Note: the PDK is modified. The flow below ran on IHP SG13G2 with a modified .lib file, in which the cells' delays, pin capacitances and power were randomly rescaled. The results are therefore not those of the original IHP SG13G2. The other PDK files (.lef, .gds, wire RC) are unchanged.

[config.mk]
export PLATFORM = ihp-sg13g2
export DESIGN_NAME = uart_cmd_parser
export DESIGN_NICKNAME = d
export VERILOG_FILES = /design/src/rtl/uart_cmd_parser_pkg.sv /design/src/rtl/uart_cmd_parser_gap_timer.sv /design/src/rtl/uart_cmd_parser.sv
export SDC_FILE = /design/constraint.sdc
export NUM_CORES = 1
export LEC_CHECK = 0
export BUFFER_PORTS_ARGS = -buffer_cell sg13g2_buf_2
export CORE_MARGIN = 20
export CORE_UTILIZATION = 35
export DETAILED_ROUTE_END_ITERATION = 7
export LIB_FILES = /design/modified/sg13g2_stdcell_typ_1p20V_25C.lib
export PLACE_DENSITY = 0.53
export SETUP_SLACK_MARGIN = 0.5
export SYNTH_ARGS = -nofsm -noshare
export SYNTH_HDL_FRONTEND = slang
export SYNTH_HIERARCHICAL = 1
export SYNTH_SLANG_ARGS = --single-unit
[constraint.sdc]
create_clock -name clk -period 2.8 [get_ports clk]
set_input_delay 0.14 -clock clk [delete_from_list [all_inputs] [get_ports clk]]
set_output_delay 0.14 -clock clk [all_outputs]
set_load 0.01 [all_outputs]
[src/rtl/uart_cmd_parser_pkg.sv]
// Shared definitions for the host command framer: state encodings, error
// causes and default framing constants.
package uart_cmd_parser_pkg;

  typedef enum logic [2:0] {
    S_IDLE = 3'd0,
    S_CMD  = 3'd1,
    S_AHI  = 3'd2,
    S_ALO  = 3'd3,
    S_CHK  = 3'd4
  } state_t;

  localparam logic [1:0] ERR_NONE = 2'd0;
  localparam logic [1:0] ERR_CHK  = 2'd1;
  localparam logic [1:0] ERR_TMO  = 2'd2;

  localparam logic [7:0] SYNC_BYTE_DEF = 8'hA5;
  localparam int         CLKS_PER_BIT  = 5208;

endpackage

[src/rtl/uart_cmd_parser_gap_timer.sv]
// Inter-byte gap timer. Counts up while enabled and pulses expired for one
// cycle when it sits on TERMINAL-1 with no clear that cycle. The pulse also
// clears the count, so the counter never wraps.
module byte_gap_timer #(
  parameter int TERMINAL = 104160
) (
  input  logic clk,
  input  logic rst_n,
  input  logic clr,
  input  logic en,
  output logic expired
);

  localparam int             W  = (TERMINAL > 1) ? $clog2(TERMINAL) : 1;
  localparam logic [W-1:0]   TC = W'(TERMINAL - 1);

  logic [W-1:0] cnt;

  // A clear in the same cycle as terminal count wins: no expiry.
  assign expired = en && !clr && (cnt == TC);

  // Gap counter: cleared by a byte, by idle, or by its own expiry.
  always_ff @(posedge clk) begin
    if (!rst_n) begin
      cnt <= '0;
    end else if (clr || expired) begin
      cnt <= '0;
    end else if (en) begin
      cnt <= cnt + W'(1);
    end
  end

endmodule

[src/rtl/uart_cmd_parser.sv]
// Frames the receiver byte stream into range-sensor host commands:
// SYNC, CMD, ARG_HI, ARG_LO, CHK with CHK = CMD ^ ARG_HI ^ ARG_LO.
//
// state  | meaning
// S_IDLE | waiting for SYNC_BYTE, other bytes dropped silently
// S_CMD  | expecting command byte
// S_AHI  | expecting argument high byte
// S_ALO  | expecting argument low byte
// S_CHK  | expecting checksum byte
module uart_cmd_parser
  import uart_cmd_parser_pkg::*;
#(
  parameter logic [7:0] SYNC_BYTE    = SYNC_BYTE_DEF,
  parameter int         TIMEOUT_CLKS = 104160
) (
  input  logic        clk,
  input  logic        rst_n,
  input  logic        rx_done,
  input  logic [7:0]  rx_data,
  output logic        cmd_valid,
  output logic [7:0]  cmd_code,
  output logic [15:0] cmd_arg,
  output logic        err_pulse,
  output logic [1:0]  err_code,
  output logic        busy
);

  state_t     state, state_nxt;
  logic [7:0] sh_cmd, sh_hi, sh_lo, xor_acc;
  logic       load_cmd, flag_chk, flag_tmo;
  logic       expired;

  assign busy = (state != S_IDLE);

  // Timer is held clear in idle so every frame starts with a fresh gap.
  byte_gap_timer #(.TERMINAL(TIMEOUT_CLKS)) u_gap_timer (
    .clk     (clk),
    .rst_n   (rst_n),
    .clr     (rx_done || !busy),
    .en      (busy),
    .expired (expired)
  );

  // State register.
  always_ff @(posedge clk) begin
    if (!rst_n) state <= S_IDLE;
    else        state <= state_nxt;
  end

  // Next state and one-cycle event decode; expiry implies no byte this cycle.
  always_comb begin
    state_nxt = state;
    load_cmd  = 1'b0;
    flag_chk  = 1'b0;
    flag_tmo  = 1'b0;
    case (state)
      S_IDLE: if (rx_done && rx_data == SYNC_BYTE) state_nxt = S_CMD;
      S_CMD:  if (rx_done) state_nxt = S_AHI;
      S_AHI:  if (rx_done) state_nxt = S_ALO;
      S_ALO:  if (rx_done) state_nxt = S_CHK;
      S_CHK: begin
        if (rx_done) begin
          state_nxt = S_IDLE;
          if (rx_data == xor_acc) load_cmd = 1'b1;
          else                    flag_chk = 1'b1;
        end
      end
      default: state_nxt = S_IDLE;
    endcase
    if (expired) begin
      state_nxt = S_IDLE;
      flag_tmo  = 1'b1;
    end
  end

  // Shadow capture, running XOR and registered outputs.
  always_ff @(posedge clk) begin
    if (!rst_n) begin
      sh_cmd    <= '0;
      sh_hi     <= '0;
      sh_lo     <= '0;
      xor_acc   <= '0;
      cmd_valid <= 1'b0;
      err_pulse <= 1'b0;
      cmd_code  <= '0;
      cmd_arg   <= '0;
      err_code  <= ERR_NONE;
    end else begin
      cmd_valid <= load_cmd;
      err_pulse <= flag_chk || flag_tmo;
      if (rx_done) begin
        case (state)
          S_CMD: begin sh_cmd <= rx_data; xor_acc <= rx_data;           end
          S_AHI: begin sh_hi  <= rx_data; xor_acc <= xor_acc ^ rx_data; end
          S_ALO: begin sh_lo  <= rx_data; xor_acc <= xor_acc ^ rx_data; end
          default: ;
        endcase
      end
      if (load_cmd) begin
        cmd_code <= sh_cmd;
        cmd_arg  <= {sh_hi, sh_lo};
        err_code <= ERR_NONE;
      end
      if (flag_chk) err_code <= ERR_CHK;
      if (flag_tmo) err_code <= ERR_TMO;
    end
  end

endmodule
[ihp-sg13g2_excerpts/config.mk]
# From ihp-sg13g2/config.mk (excerpt)
# A value set with ?= is a default, which the design's own settings replace.
export DONT_USE_CELLS += \
sg13g2_lgcp_1 \
sg13g2_sighold \
sg13g2_slgcp_1 \
sg13g2_dfrbp_2
export IO_PLACER_V ?= Metal2
export IO_PLACER_H ?= Metal3
export MIN_ROUTING_LAYER    ?= Metal2
export MAX_ROUTING_LAYER    ?= Metal5
[ihp-sg13g2_excerpts/tech.lef]
# From ihp-sg13g2/lef/sg13g2_tech.lef (excerpt)
LAYER Metal2
  TYPE ROUTING ;
  DIRECTION VERTICAL ;
  PITCH 0.48 ;
  WIDTH 0.20 ;
END Metal2
LAYER Metal3
  TYPE ROUTING ;
  DIRECTION HORIZONTAL ;
  PITCH 0.42 ;
  WIDTH 0.20 ;
END Metal3
LAYER Metal4
  TYPE ROUTING ;
  DIRECTION VERTICAL ;
  PITCH 0.48 ;
  WIDTH 0.20 ;
END Metal4
LAYER Metal5
  TYPE ROUTING ;
  DIRECTION HORIZONTAL ;
  PITCH 0.42 ;
  WIDTH 0.20 ;
END Metal5
# From ihp-sg13g2/lef/sg13g2_stdcell.lef (excerpt)
SITE CoreSite
  CLASS CORE ;
  SIZE 0.48 BY 3.78 ;
END CoreSite
[ihp-sg13g2_excerpts/setRC.tcl]
# From ihp-sg13g2/setRC.tcl (excerpt)
# kohm/um and pF/um, for estimates until the routed wires are extracted.
set_layer_rc -layer Metal2 -resistance 2.53519E-03 -capacitance 1.69121E-04
set_layer_rc -layer Metal3 -resistance 1.54329E-03 -capacitance 1.82832E-04
set_layer_rc -layer Metal4 -resistance 6.31424E-04 -capacitance 1.66454E-04
set_layer_rc -layer Metal5 -resistance 6.84051E-04 -capacitance 8.57431E-05
set_wire_rc -signal -resistance 2.07259E-03 -capacitance 1.73072E-04
set_wire_rc -clock -resistance 2.48603E-03 -capacitance 1.44812E-04
[ihp-sg13g2_excerpts/modified/cells.lib]
/* Modified .lib (not the original IHP SG13G2 values) */
/* An excerpt, not the whole library; the values are the modified ones that the flow read. It holds,
   for a selection of cell families, the type with the most total area after synthesis. It also
   covers part of the worst setup path after synthesis. Some of that path's arcs have their delay
   table, with only the index points near the path's slews and loads. Of an arc's conditions, only
   those that set its delay on the path are kept. The other tables are samples, cut to their first
   index points. Other cells, attributes and tables are omitted. */
/* /design/modified/sg13g2_stdcell_typ_1p20V_25C.lib (modified) */
library (sg13g2_stdcell_typ_1p20V_25C) {
  delay_model : table_lookup;
  capacitive_load_unit (1,pf);
  leakage_power_unit : "1pW";
  time_unit : "1ns";
  voltage_unit : "1V";
  input_threshold_pct_fall : 50;
  input_threshold_pct_rise : 50;
  nom_voltage : 1.2;
  output_threshold_pct_fall : 50;
  output_threshold_pct_rise : 50;
  slew_lower_threshold_pct_fall : 20;
  slew_lower_threshold_pct_rise : 20;
  slew_upper_threshold_pct_fall : 80;
  slew_upper_threshold_pct_rise : 80;
  power_lut_template (POWER_7x7ds1) {
    variable_1 : input_transition_time;
    variable_2 : total_output_net_capacitance;
  }
  lu_table_template (TIMING_DELAY_7x7ds1) {
    variable_1 : input_net_transition;
    variable_2 : total_output_net_capacitance;
  }
  power_lut_template (passive_POWER_7x1ds1) {
    variable_1 : input_transition_time;
  }
  cell (sg13g2_a21oi_1) {
    area : 9.072;
    cell_leakage_power : 144.241;
    pin (Y) {
      direction : "output";
      function : "!((A1*A2)+B1)";
      timing () {
        related_pin : "B1";
        timing_sense : negative_unate;
        timing_type : combinational;
        when : "(A1 * !A2)";
        cell_fall (TIMING_DELAY_7x7ds1) {
          index_1 ("0.0186, 0.0966");
          index_2 ("0.001, 0.0234");
          values ( \
            "0.0229289, 0.0765837", \
            "0.04537, 0.124139" \
          );
        }
      }
    }
    pin (A1) {
      direction : "input";
      capacitance : 0.00286322;
      rise_capacitance : 0.00283662;
      fall_capacitance : 0.00288982;
    }
    pin (A2) {
      direction : "input";
      capacitance : 0.00289702;
      rise_capacitance : 0.00294103;
      fall_capacitance : 0.002853;
    }
    pin (B1) {
      direction : "input";
      capacitance : 0.00273438;
      rise_capacitance : 0.00280136;
      fall_capacitance : 0.0026674;
    }
  }
  cell (sg13g2_and2_1) {
    area : 9.072;
    cell_leakage_power : 196.782;
    pin (X) {
      direction : "output";
      function : "(A*B)";
      timing () {
        related_pin : "A";
        timing_sense : positive_unate;
        timing_type : combinational;
        cell_rise (TIMING_DELAY_7x7ds1) {
          index_1 ("0.0186, 0.0966, 0.174");
          index_2 ("0.001, 0.0234, 0.039");
          values ( \
            "0.0583418, 0.118872, 0.157331", \
            "0.0866687, 0.148056, 0.186447", \
            "0.105258, 0.167372, 0.205962" \
          );
        }
      }
      internal_power () {
        related_pin : "B";
        rise_power (POWER_7x7ds1) {
          index_1 ("0.0186, 0.0966");
          index_2 ("0.001, 0.0234");
          values ( \
            "0.0089793, 0.00944177", \
            "0.00869601, 0.00911" \
          );
        }
      }
    }
    pin (A) {
      direction : "input";
      capacitance : 0.00274596;
      rise_capacitance : 0.00274792;
      fall_capacitance : 0.002744;
    }
    pin (B) {
      direction : "input";
      capacitance : 0.00273901;
      rise_capacitance : 0.00279666;
      fall_capacitance : 0.00268136;
    }
  }
  cell (sg13g2_buf_1) {
    area : 7.2576;
    cell_leakage_power : 125.761;
    pin (X) {
      direction : "output";
      function : "A";
    }
    pin (A) {
      direction : "input";
      capacitance : 0.00224076;
      rise_capacitance : 0.0022698;
      fall_capacitance : 0.00221171;
    }
  }
  cell (sg13g2_buf_8) {
    area : 23.5872;
    pin (X) {
      direction : "output";
      function : "A";
      timing () {
        related_pin : "A";
        timing_sense : positive_unate;
        timing_type : combinational;
        cell_rise (TIMING_DELAY_7x7ds1) {
          index_1 ("0.0186, 0.0966");
          index_2 ("0.001, 0.1872");
          values ( \
            "0.0391093, 0.0900977", \
            "0.0655749, 0.117387" \
          );
        }
      }
    }
    pin (A) {
      direction : "input";
      capacitance : 0.00848012;
      rise_capacitance : 0.00862176;
      fall_capacitance : 0.00833849;
    }
  }
  cell (sg13g2_dfrbpq_1) {
    area : 48.9888;
    cell_leakage_power : 571.778;
    pin (Q) {
      direction : "output";
      function : "IQ";
      timing () {
        related_pin : "CLK";
        timing_sense : non_unate;
        timing_type : rising_edge;
        cell_rise (TIMING_DELAY_7x7ds1) {
          index_1 ("0.0186, 0.0966, 0.174");
          index_2 ("0.001, 0.0234");
          values ( \
            "0.140681, 0.1994", \
            "0.174495, 0.233732", \
            "0.197597, 0.256725" \
          );
        }
      }
    }
    pin (CLK) {
      direction : "input";
      capacitance : 0.00290816;
      rise_capacitance : 0.00311782;
      fall_capacitance : 0.00266357;
      internal_power () {
        rise_power (passive_POWER_7x1ds1) {
          index_1 ("0.0186, 0.0966");
          values ( \
            "0.00872697, 0.0084218" \
          );
        }
      }
    }
    pin (D) {
      direction : "input";
      capacitance : 0.0014906;
      rise_capacitance : 0.00148001;
      fall_capacitance : 0.00150121;
    }
    pin (RESET_B) {
      direction : "input";
      capacitance : 0.00534099;
      rise_capacitance : 0.00535142;
      fall_capacitance : 0.0053323;
    }
    ff (IQ,IQN) {
      clear : "RESET_B'";
      clocked_on : "CLK";
      next_state : "D";
    }
  }
  cell (sg13g2_inv_1) {
    area : 5.4432;
    cell_leakage_power : 113.406;
    pin (Y) {
      direction : "output";
      function : "!(A)";
      timing () {
        related_pin : "A";
        timing_sense : negative_unate;
        timing_type : combinational;
        cell_fall (TIMING_DELAY_7x7ds1) {
          index_1 ("0.0186, 0.0966, 0.174, 0.3294");
          index_2 ("0.001, 0.0234, 0.039");
          values ( \
            "0.0206792, 0.0750341, 0.110872", \
            "0.0412716, 0.122564, 0.161701", \
            "0.0524231, 0.157971, 0.204019", \
            "0.0665268, 0.210954, 0.270356" \
          );
        }
      }
    }
    pin (A) {
      direction : "input";
      capacitance : 0.00384238;
      rise_capacitance : 0.00391173;
      fall_capacitance : 0.00377305;
    }
  }
  cell (sg13g2_mux2_1) {
    area : 18.144;
    cell_leakage_power : 359.655;
    pin (X) {
      direction : "output";
      function : "(!S*A0)+(S*A1)";
      timing () {
        related_pin : "A0";
        timing_sense : positive_unate;
        timing_type : combinational;
        cell_rise (TIMING_DELAY_7x7ds1) {
          index_1 ("0.0186, 0.0966");
          index_2 ("0.001, 0.0234, 0.039");
          values ( \
            "0.0614324, 0.116346, 0.150862", \
            "0.0890472, 0.144219, 0.178811" \
          );
        }
      }
      internal_power () {
        related_pin : "S";
        rise_power (POWER_7x7ds1) {
          index_1 ("0.0186, 0.0966");
          index_2 ("0.001, 0.0234");
          values ( \
            "0.0123444, 0.012862", \
            "0.0122202, 0.0127116" \
          );
        }
      }
    }
    pin (A0) {
      direction : "input";
      capacitance : 0.00278055;
      rise_capacitance : 0.00282301;
      fall_capacitance : 0.00273808;
    }
    pin (A1) {
      direction : "input";
      capacitance : 0.00288461;
      rise_capacitance : 0.0029269;
      fall_capacitance : 0.00284232;
    }
    pin (S) {
      direction : "input";
      capacitance : 0.00505031;
      rise_capacitance : 0.00509659;
      fall_capacitance : 0.00500403;
    }
  }
  cell (sg13g2_nand2_1) {
    area : 7.2576;
    pin (Y) {
      direction : "output";
      function : "!(A*B)";
      timing () {
        related_pin : "A";
        timing_sense : negative_unate;
        timing_type : combinational;
        cell_rise (TIMING_DELAY_7x7ds1) {
          index_1 ("0.0186, 0.0966");
          index_2 ("0.001, 0.0234");
          values ( \
            "0.0156754, 0.0599336", \
            "0.0301569, 0.089364" \
          );
        }
      }
    }
    pin (A) {
      direction : "input";
      capacitance : 0.00291479;
      rise_capacitance : 0.00295692;
      fall_capacitance : 0.00287266;
    }
    pin (B) {
      direction : "input";
      capacitance : 0.0030079;
      rise_capacitance : 0.00312699;
      fall_capacitance : 0.0028888;
    }
  }
  cell (sg13g2_nand2b_1) {
    area : 9.072;
    cell_leakage_power : 183.924;
    pin (Y) {
      direction : "output";
      function : "!(!A_N*B)";
    }
    pin (A_N) {
      direction : "input";
      capacitance : 0.0022646;
      rise_capacitance : 0.00229482;
      fall_capacitance : 0.00223438;
    }
    pin (B) {
      direction : "input";
      capacitance : 0.00305562;
      rise_capacitance : 0.00317515;
      fall_capacitance : 0.00293611;
    }
  }
  cell (sg13g2_nor2b_1) {
    area : 9.072;
    pin (Y) {
      direction : "output";
      function : "!(A+!B_N)";
      timing () {
        related_pin : "A";
        timing_sense : negative_unate;
        timing_type : combinational;
        cell_rise (TIMING_DELAY_7x7ds1) {
          index_1 ("0.0186, 0.0966, 0.174");
          index_2 ("0.001, 0.0234, 0.039");
          values ( \
            "0.028964, 0.137832, 0.21177", \
            "0.0477684, 0.166755, 0.240787", \
            "0.0579054, 0.194178, 0.269377" \
          );
        }
      }
    }
    pin (A) {
      direction : "input";
      capacitance : 0.00301118;
      rise_capacitance : 0.0030873;
      fall_capacitance : 0.00293507;
    }
    pin (B_N) {
      direction : "input";
      capacitance : 0.00233391;
      rise_capacitance : 0.00236501;
      fall_capacitance : 0.00230281;
    }
  }
  cell (sg13g2_nor3_1) {
    area : 9.072;
    cell_leakage_power : 169.25;
    pin (Y) {
      direction : "output";
      function : "!(A+B+C)";
    }
    pin (A) {
      direction : "input";
      capacitance : 0.00310131;
      rise_capacitance : 0.00305923;
      fall_capacitance : 0.00314337;
    }
    pin (B) {
      direction : "input";
      capacitance : 0.00311293;
      rise_capacitance : 0.00310303;
      fall_capacitance : 0.00312284;
    }
    pin (C) {
      direction : "input";
      capacitance : 0.00298572;
      rise_capacitance : 0.00306547;
      fall_capacitance : 0.00290598;
    }
  }
  cell (sg13g2_o21ai_1) {
    area : 9.072;
    cell_leakage_power : 252.014;
    pin (Y) {
      direction : "output";
      function : "!((A1+A2)*B1)";
      timing () {
        related_pin : "A1";
        timing_sense : negative_unate;
        timing_type : combinational;
        cell_rise (TIMING_DELAY_7x7ds1) {
          index_1 ("0.0186, 0.0966, 0.174");
          index_2 ("0.001, 0.0234, 0.039");
          values ( \
            "0.0481259, 0.161011, 0.238308", \
            "0.0686508, 0.184343, 0.261844", \
            "0.0819965, 0.204311, 0.282095" \
          );
        }
      }
    }
    pin (A1) {
      direction : "input";
      capacitance : 0.00465274;
      rise_capacitance : 0.00478057;
      fall_capacitance : 0.00452491;
    }
    pin (A2) {
      direction : "input";
      capacitance : 0.00461003;
      rise_capacitance : 0.00486801;
      fall_capacitance : 0.00435205;
    }
    pin (B1) {
      direction : "input";
      capacitance : 0.00442929;
      rise_capacitance : 0.00455348;
      fall_capacitance : 0.0043051;
    }
  }
  cell (sg13g2_or2_1) {
    area : 9.072;
    cell_leakage_power : 275.748;
    pin (X) {
      direction : "output";
      function : "(A+B)";
      timing () {
        related_pin : "B";
        timing_sense : positive_unate;
        timing_type : combinational;
        cell_rise (TIMING_DELAY_7x7ds1) {
          index_1 ("0.0186, 0.0966");
          index_2 ("0.001, 0.0234, 0.039");
          values ( \
            "0.0485374, 0.109569, 0.149861", \
            "0.0803191, 0.141999, 0.182428" \
          );
        }
      }
    }
    pin (A) {
      direction : "input";
      capacitance : 0.00306125;
      rise_capacitance : 0.00304953;
      fall_capacitance : 0.00307296;
    }
    pin (B) {
      direction : "input";
      capacitance : 0.00284843;
      rise_capacitance : 0.00291271;
      fall_capacitance : 0.00278413;
    }
  }
  cell (sg13g2_tiehi) {
    area : 7.2576;
    cell_leakage_power : 101.616;
    pin (L_HI) {
      direction : "output";
      function : "1";
    }
  }
  cell (sg13g2_xnor2_1) {
    area : 14.5152;
    cell_leakage_power : 299.941;
    pin (Y) {
      direction : "output";
      function : "!(A^B)";
      timing () {
        related_pin : "A";
        timing_sense : non_unate;
        timing_type : combinational;
        cell_rise (TIMING_DELAY_7x7ds1) {
          index_1 ("0.0186, 0.0966");
          index_2 ("0.001, 0.0234, 0.039");
          values ( \
            "0.0473246, 0.162181, 0.240422", \
            "0.0712859, 0.190167, 0.268725" \
          );
        }
      }
    }
    pin (A) {
      direction : "input";
      capacitance : 0.00640884;
      rise_capacitance : 0.00644668;
      fall_capacitance : 0.006371;
    }
    pin (B) {
      direction : "input";
      capacitance : 0.00580067;
      rise_capacitance : 0.00582496;
      fall_capacitance : 0.00577639;
    }
  }
}
The following results are with the modified .lib, not the original.
== Use of the excerpt's cells after synthesis ==
Instances and area
  dfrbpq_1: count 80, total area 3919.1 µm²
  and2_1: count 59, total area 535.2 µm²
  mux2_1: count 25, total area 453.6 µm²
  xnor2_1: count 24, total area 348.4 µm²
  nand2b_1: count 22, total area 199.6 µm²
  nand2_1: count 26, total area 188.7 µm²
  a21oi_1: count 20, total area 181.4 µm²
  nor3_1: count 17, total area 154.2 µm²
  o21ai_1: count 12, total area 108.9 µm²
  buf_1: count 14, total area 101.6 µm²
  buf_8: count 3, total area 70.8 µm²
  inv_1: count 9, total area 49.0 µm²
  or2_1: count 3, total area 27.2 µm²
  tiehi: count 2, total area 14.5 µm²
  nor2b_1: count 1, total area 9.1 µm²
  types not in the excerpt (19): count 85, total area 1039.7 µm²
  total: count 402, total area 7400.9 µm²

== Worst setup path after synthesis, arc by arc ==
OpenSTA, ideal clock, no wires.
Launch
  path kind: register to register
  launch clock arrival: 0.0000 ns
Arc by arc
  dfrbpq_1: timing arc CLK->Q, edges rise->rise, slew at the input 0.0000 ns, load capacitance 0.0086 pF, arc delay 0.1526 ns, output arrival 0.1526 ns
  buf_8: timing arc A->X, edges rise->rise, slew at the input 0.0418 ns, load capacitance 0.0298 pF, arc delay 0.0549 ns, output arrival 0.2074 ns
  nor2_2: timing arc A->Y, edges rise->fall, slew at the input 0.0205 ns, load capacitance 0.0114 pF, arc delay 0.0304 ns, output arrival 0.2378 ns
  nand2b_1: timing arc B->Y, edges fall->rise, slew at the input 0.0317 ns, load capacitance 0.0314 pF, arc delay 0.0828 ns, output arrival 0.3206 ns
  nand2_1: timing arc B->Y, edges rise->fall, slew at the input 0.0972 ns, load capacitance 0.0052 pF, arc delay 0.0548 ns, output arrival 0.3754 ns
  nor2b_1: timing arc A->Y, edges fall->rise, slew at the input 0.0342 ns, load capacitance 0.0032 pF, arc delay 0.0435 ns, output arrival 0.4189 ns
  nand4_1: timing arc C->Y, edges rise->fall, slew at the input 0.0395 ns, load capacitance 0.0090 pF, arc delay 0.1034 ns, output arrival 0.5222 ns
  nor4_2: timing arc C->Y, edges fall->rise, slew at the input 0.0956 ns, load capacitance 0.0176 pF, arc delay 0.1765 ns, output arrival 0.6987 ns
  buf_1: timing arc A->X, edges rise->rise, slew at the input 0.1730 ns, load capacitance 0.0342 pF, arc delay 0.1405 ns, output arrival 0.8392 ns
  inv_1: timing arc A->Y, edges rise->fall, slew at the input 0.1037 ns, load capacitance 0.0058 pF, arc delay 0.0600 ns, output arrival 0.8993 ns
  nand2_1: timing arc A->Y, edges fall->rise, slew at the input 0.0414 ns, load capacitance 0.0088 pF, arc delay 0.0369 ns, output arrival 0.9362 ns
  or2_1: timing arc B->X, edges rise->rise, slew at the input 0.0389 ns, load capacitance 0.0059 pF, arc delay 0.0702 ns, output arrival 1.0064 ns
  a21oi_1: timing arc B1->Y, edges rise->fall, slew at the input 0.0342 ns, load capacitance 0.0015 pF, arc delay 0.0287 ns, output arrival 1.0351 ns
At the end point
  arrival: 1.0351 ns
  required time: 2.6886 ns
  path slack: 1.6535 ns

The following results are with the modified .lib, not the original.
==> flow_summary_export.csv <==
group,metric,value,unit
run_status,outcome,"complete, but fails checks",
run_status,violations,"fanout limit",
timing,hold_violations,0,
timing,finClkSkew,0.004747,ns
detailed_routing,metal2Wirelength,6655,um
layout,nets,550,
placed_design,place_congestion,0.4681,
logic_synthesis,ys.flop_type,"dfrbpq_1",
layout,drive_gt1_share,12.85,%
timing,setup_viol_count_final,0,
global_route,grt_max_degree,17,
setup_path,arrival,1.47,ns
timing,rsz0062_at_grt,"no",
timing,worstMarginPinSlew,0.3222,ns
floorplan,die_area,34380,um2
detailed_routing,wl_per_cell,23.04,um
clock_network,cts.sinks,80,
logic_synthesis,synthDistinctLibCells,34,
timing,timing.setup.tns,0,ns
power_and_ir_drop,irDropWorstVdd,4.533,mV
setup_path,setup.worst_path.end_class,"flop",
timing,min_period,1.404,ns
global_route,grt-ovfl-total,0,
layout,stdcell_count,537,
clock_network,clock-root-buffer,"buf_8",
detailed_routing,dr.pass1.iters,4,
clock_network,postCtsSetupBuffers,0,
floorplan,core-area,20270,um2
logic_synthesis,syn-cell-area,7401,um2
detailed_routing,vias_per_cell,5.413,
setup_path,start_kind,"flop",
timing,max_slew_margin,87.15,%
setup_path,crit_type,"reg2reg",
detailed_routing,vias,2907,
timing,maxSlewViolCount,0,
timing,post-route-period-util,50.14,%
clock_network,hold_buffers,0,
global_route,track_usage,5.187,%
setup_path,worstPathRequired,2.87,ns
worst_hold_path,worst_hold_path_type,"in2reg",
setup_path,cp_max_fo,8,
detailed_routing,dr_wl_metal3,5404,um
flow_run,max_cap_violations,0,
placed_design,port_buffers,39,
detailed_routing,ant_nets,0,
clock_network,clock_path_buffers,2,
placed_design,place_inst,520,
timing,drv_fanout,1,
clock_network,cts_tree,"built",
clock_network,cts_made_buffers,17,
layout,synthToLayoutAreaGrowth,20.64,%
global_route,first_global_vias,3161,
clock_network,clkLatencyLatePin,0.19,ns
power_and_ir_drop,p_leak,1260,nW
logic_synthesis,synth-seq-cells,80,
logic_synthesis,ys_seq_area_share,52.95,%
global_route,grt_pass1_wl,20160,um
floorplan,die_x,185.4,um
clock_network,cts-resized-gates,0,
placed_design,post-dp-hpwl,9689,um
clock_network,clkTransAtPathRegs,0.02,ns
detailed_routing,drc,0,
detailed_routing,dr.first_iter.drc_count,93,
floorplan,fp.dieH,185.4,um
floorplan,io_pins,40,
clock_network,htreeDepth,4,
timing,setup_slack,1.396,ns
power_and_ir_drop,powerDensity,277.2,nW/um2
layout,diodes,0,
global_route,antenna_found_initial,0,
detailed_routing,metal4WireLength,312,um
floorplan,taps,0,
placed_design,pre_cts_slack,1.415,ns
floorplan,rows,37,
logic_synthesis,synth-warning-count,4,
logic_synthesis,synthCells,402,
logic_synthesis,syn_avg_cell_area,18.41,um2
detailed_routing,wirelength,12370,um
floorplan,initial_core_util,36.50,%
timing,fmax,712.2,MHz
==> cell families after synthesis <==
logic type / count (synthesis) / synth area share, %
other: 2 / 0.1961
xor gates and xnor gates: 31 / 6.080
AOI/OAI and AO/OA: 35 / 4.511
buffers and inverters: 35 / 5.222
and+or+nand+nor: 187 / 23.02
DFF: 80 / 52.95
muxes: 32 / 8.017
==> layout make-up <==
cell class              count  area [um2]
multi-input cells         285        3081
clock buffers              17       749.3
fillers                  1243       11350
tie cells                  80       580.6
flip-flops and latches     80        3919
repair buffers             66       549.8
inverters                   9       48.99
==> metrics by stage <==
step	utilization [%]	power (W)	hold slack, ns	area (um2)
finish	44.04	0.002475	0.1159	8929
floorplan	-	0.001264	0.2325	7967
CTS	44.04	0.002496	0.1148	8929
global route	44.04	0.002545	0.1190	8929
global placement	40.34	0.001282	0.2621	8179
detailed placement	40.34	0.001282	0.2618	8179
==> critical path, cell delays in order, from the launching register on <==
cell and delay (ns):
dfrbpq_1 0.23, nor2_2 0.07, nand2b_1 0.09, nand4_1 0.29, or4_1 0.31, or3_1 0.16
a221oi_1 0.13
==> layer usage <==
metal	vias up	GRT usage (%)	share of wire, %
Metal1	1602	-	-
Metal2	1252	13.07	54
Metal3	53	8.215	44
Metal4	0	0	2.5
Metal5	-	0	0
==> worst paths after layout <==
| kind | from | endpoint | slack, ns | cells past startpoint |
|---|---|---|---|---|
| worst min-delay path | rst_n | err_code[0]$_SDFFE_PP0P_ | 0.12 | 3 |
| worst min register to register | sh_lo[0]$_SDFFE_PN0P_ | sh_lo[0]$_SDFFE_PN0P_ | 0.26 | 2 |
| worst max-delay path | state[0]$_SDFFE_PP0P_ | u_gap_timer/cnt[16]$_SDFFE_PP0P_ | 1.40 | 6 |
| worst max register to register | state[0]$_SDFFE_PP0P_ | u_gap_timer/cnt[16]$_SDFFE_PP0P_ | 1.40 | 6 |
==> report_power, final <==
part / internal, W / switching (W)
Sequential: 0.00123 / 0.000000157
Clock: 0.000830 / 0.000368
Combinational: 0.0000125 / 0.0000373
==> sequential cells by signal, summed over array words and instances (netlist names), 3 cells and up <==
signal           count
cmd_arg             16
sh_cmd               8
sh_hi                8
xor_acc              8
u_gap_timer/cnt     17
cmd_code             8
state                3
sh_lo                8
==> synth_stat cells, types with 5 or more instances <==
cell type | number | share of area (%)
nor4_1 | 5 | 0.74
xnor2_1 | 24 | 4.7
nor2_1 | 16 | 1.6
mux2_2 | 7 | 1.9
o21ai_1 | 12 | 1.5
nand3_1 | 17 | 2.1
buf_2 | 5 | 0.61
xor2_1 | 7 | 1.4
dfrbpq_1 | 80 | 53
nand2b_1 | 22 | 2.7
buf_1 | 14 | 1.4
nand2_1 | 26 | 2.5
inv_1 | 9 | 0.66
mux2_1 | 25 | 6.1
nand4_1 | 10 | 1.5
nor3_1 | 17 | 2.1
a21oi_1 | 20 | 2.5
and2_1 | 59 | 7.2
==> layout by cell type (no fill, tap or decap) <==
cell type,n
nor3_1,17
xnor2_1,24
buf_16,16
mux2_1,25
a221oi_1,3
nor2_1,16
and3_1,2
or2_2,1
nor3_2,2
xor2_1,7
a21oi_1,20
nor2b_1,1
dfrbpq_1,80
buf_8,1
and4_1,1
nand2b_1,22
or4_1,1
o21ai_1,12
nor4_1,5
nor4_2,1
buf_1,27
nand3_1,17
nand4_1,10
buf_2,39
and2_1,59
inv_1,9
tiehi,80
or2_1,3
mux2_2,7
nand2_1,26
nor2b_2,1
or3_1,1
nor2_2,1
No activity file was read; power rests on OpenSTA's default activity.
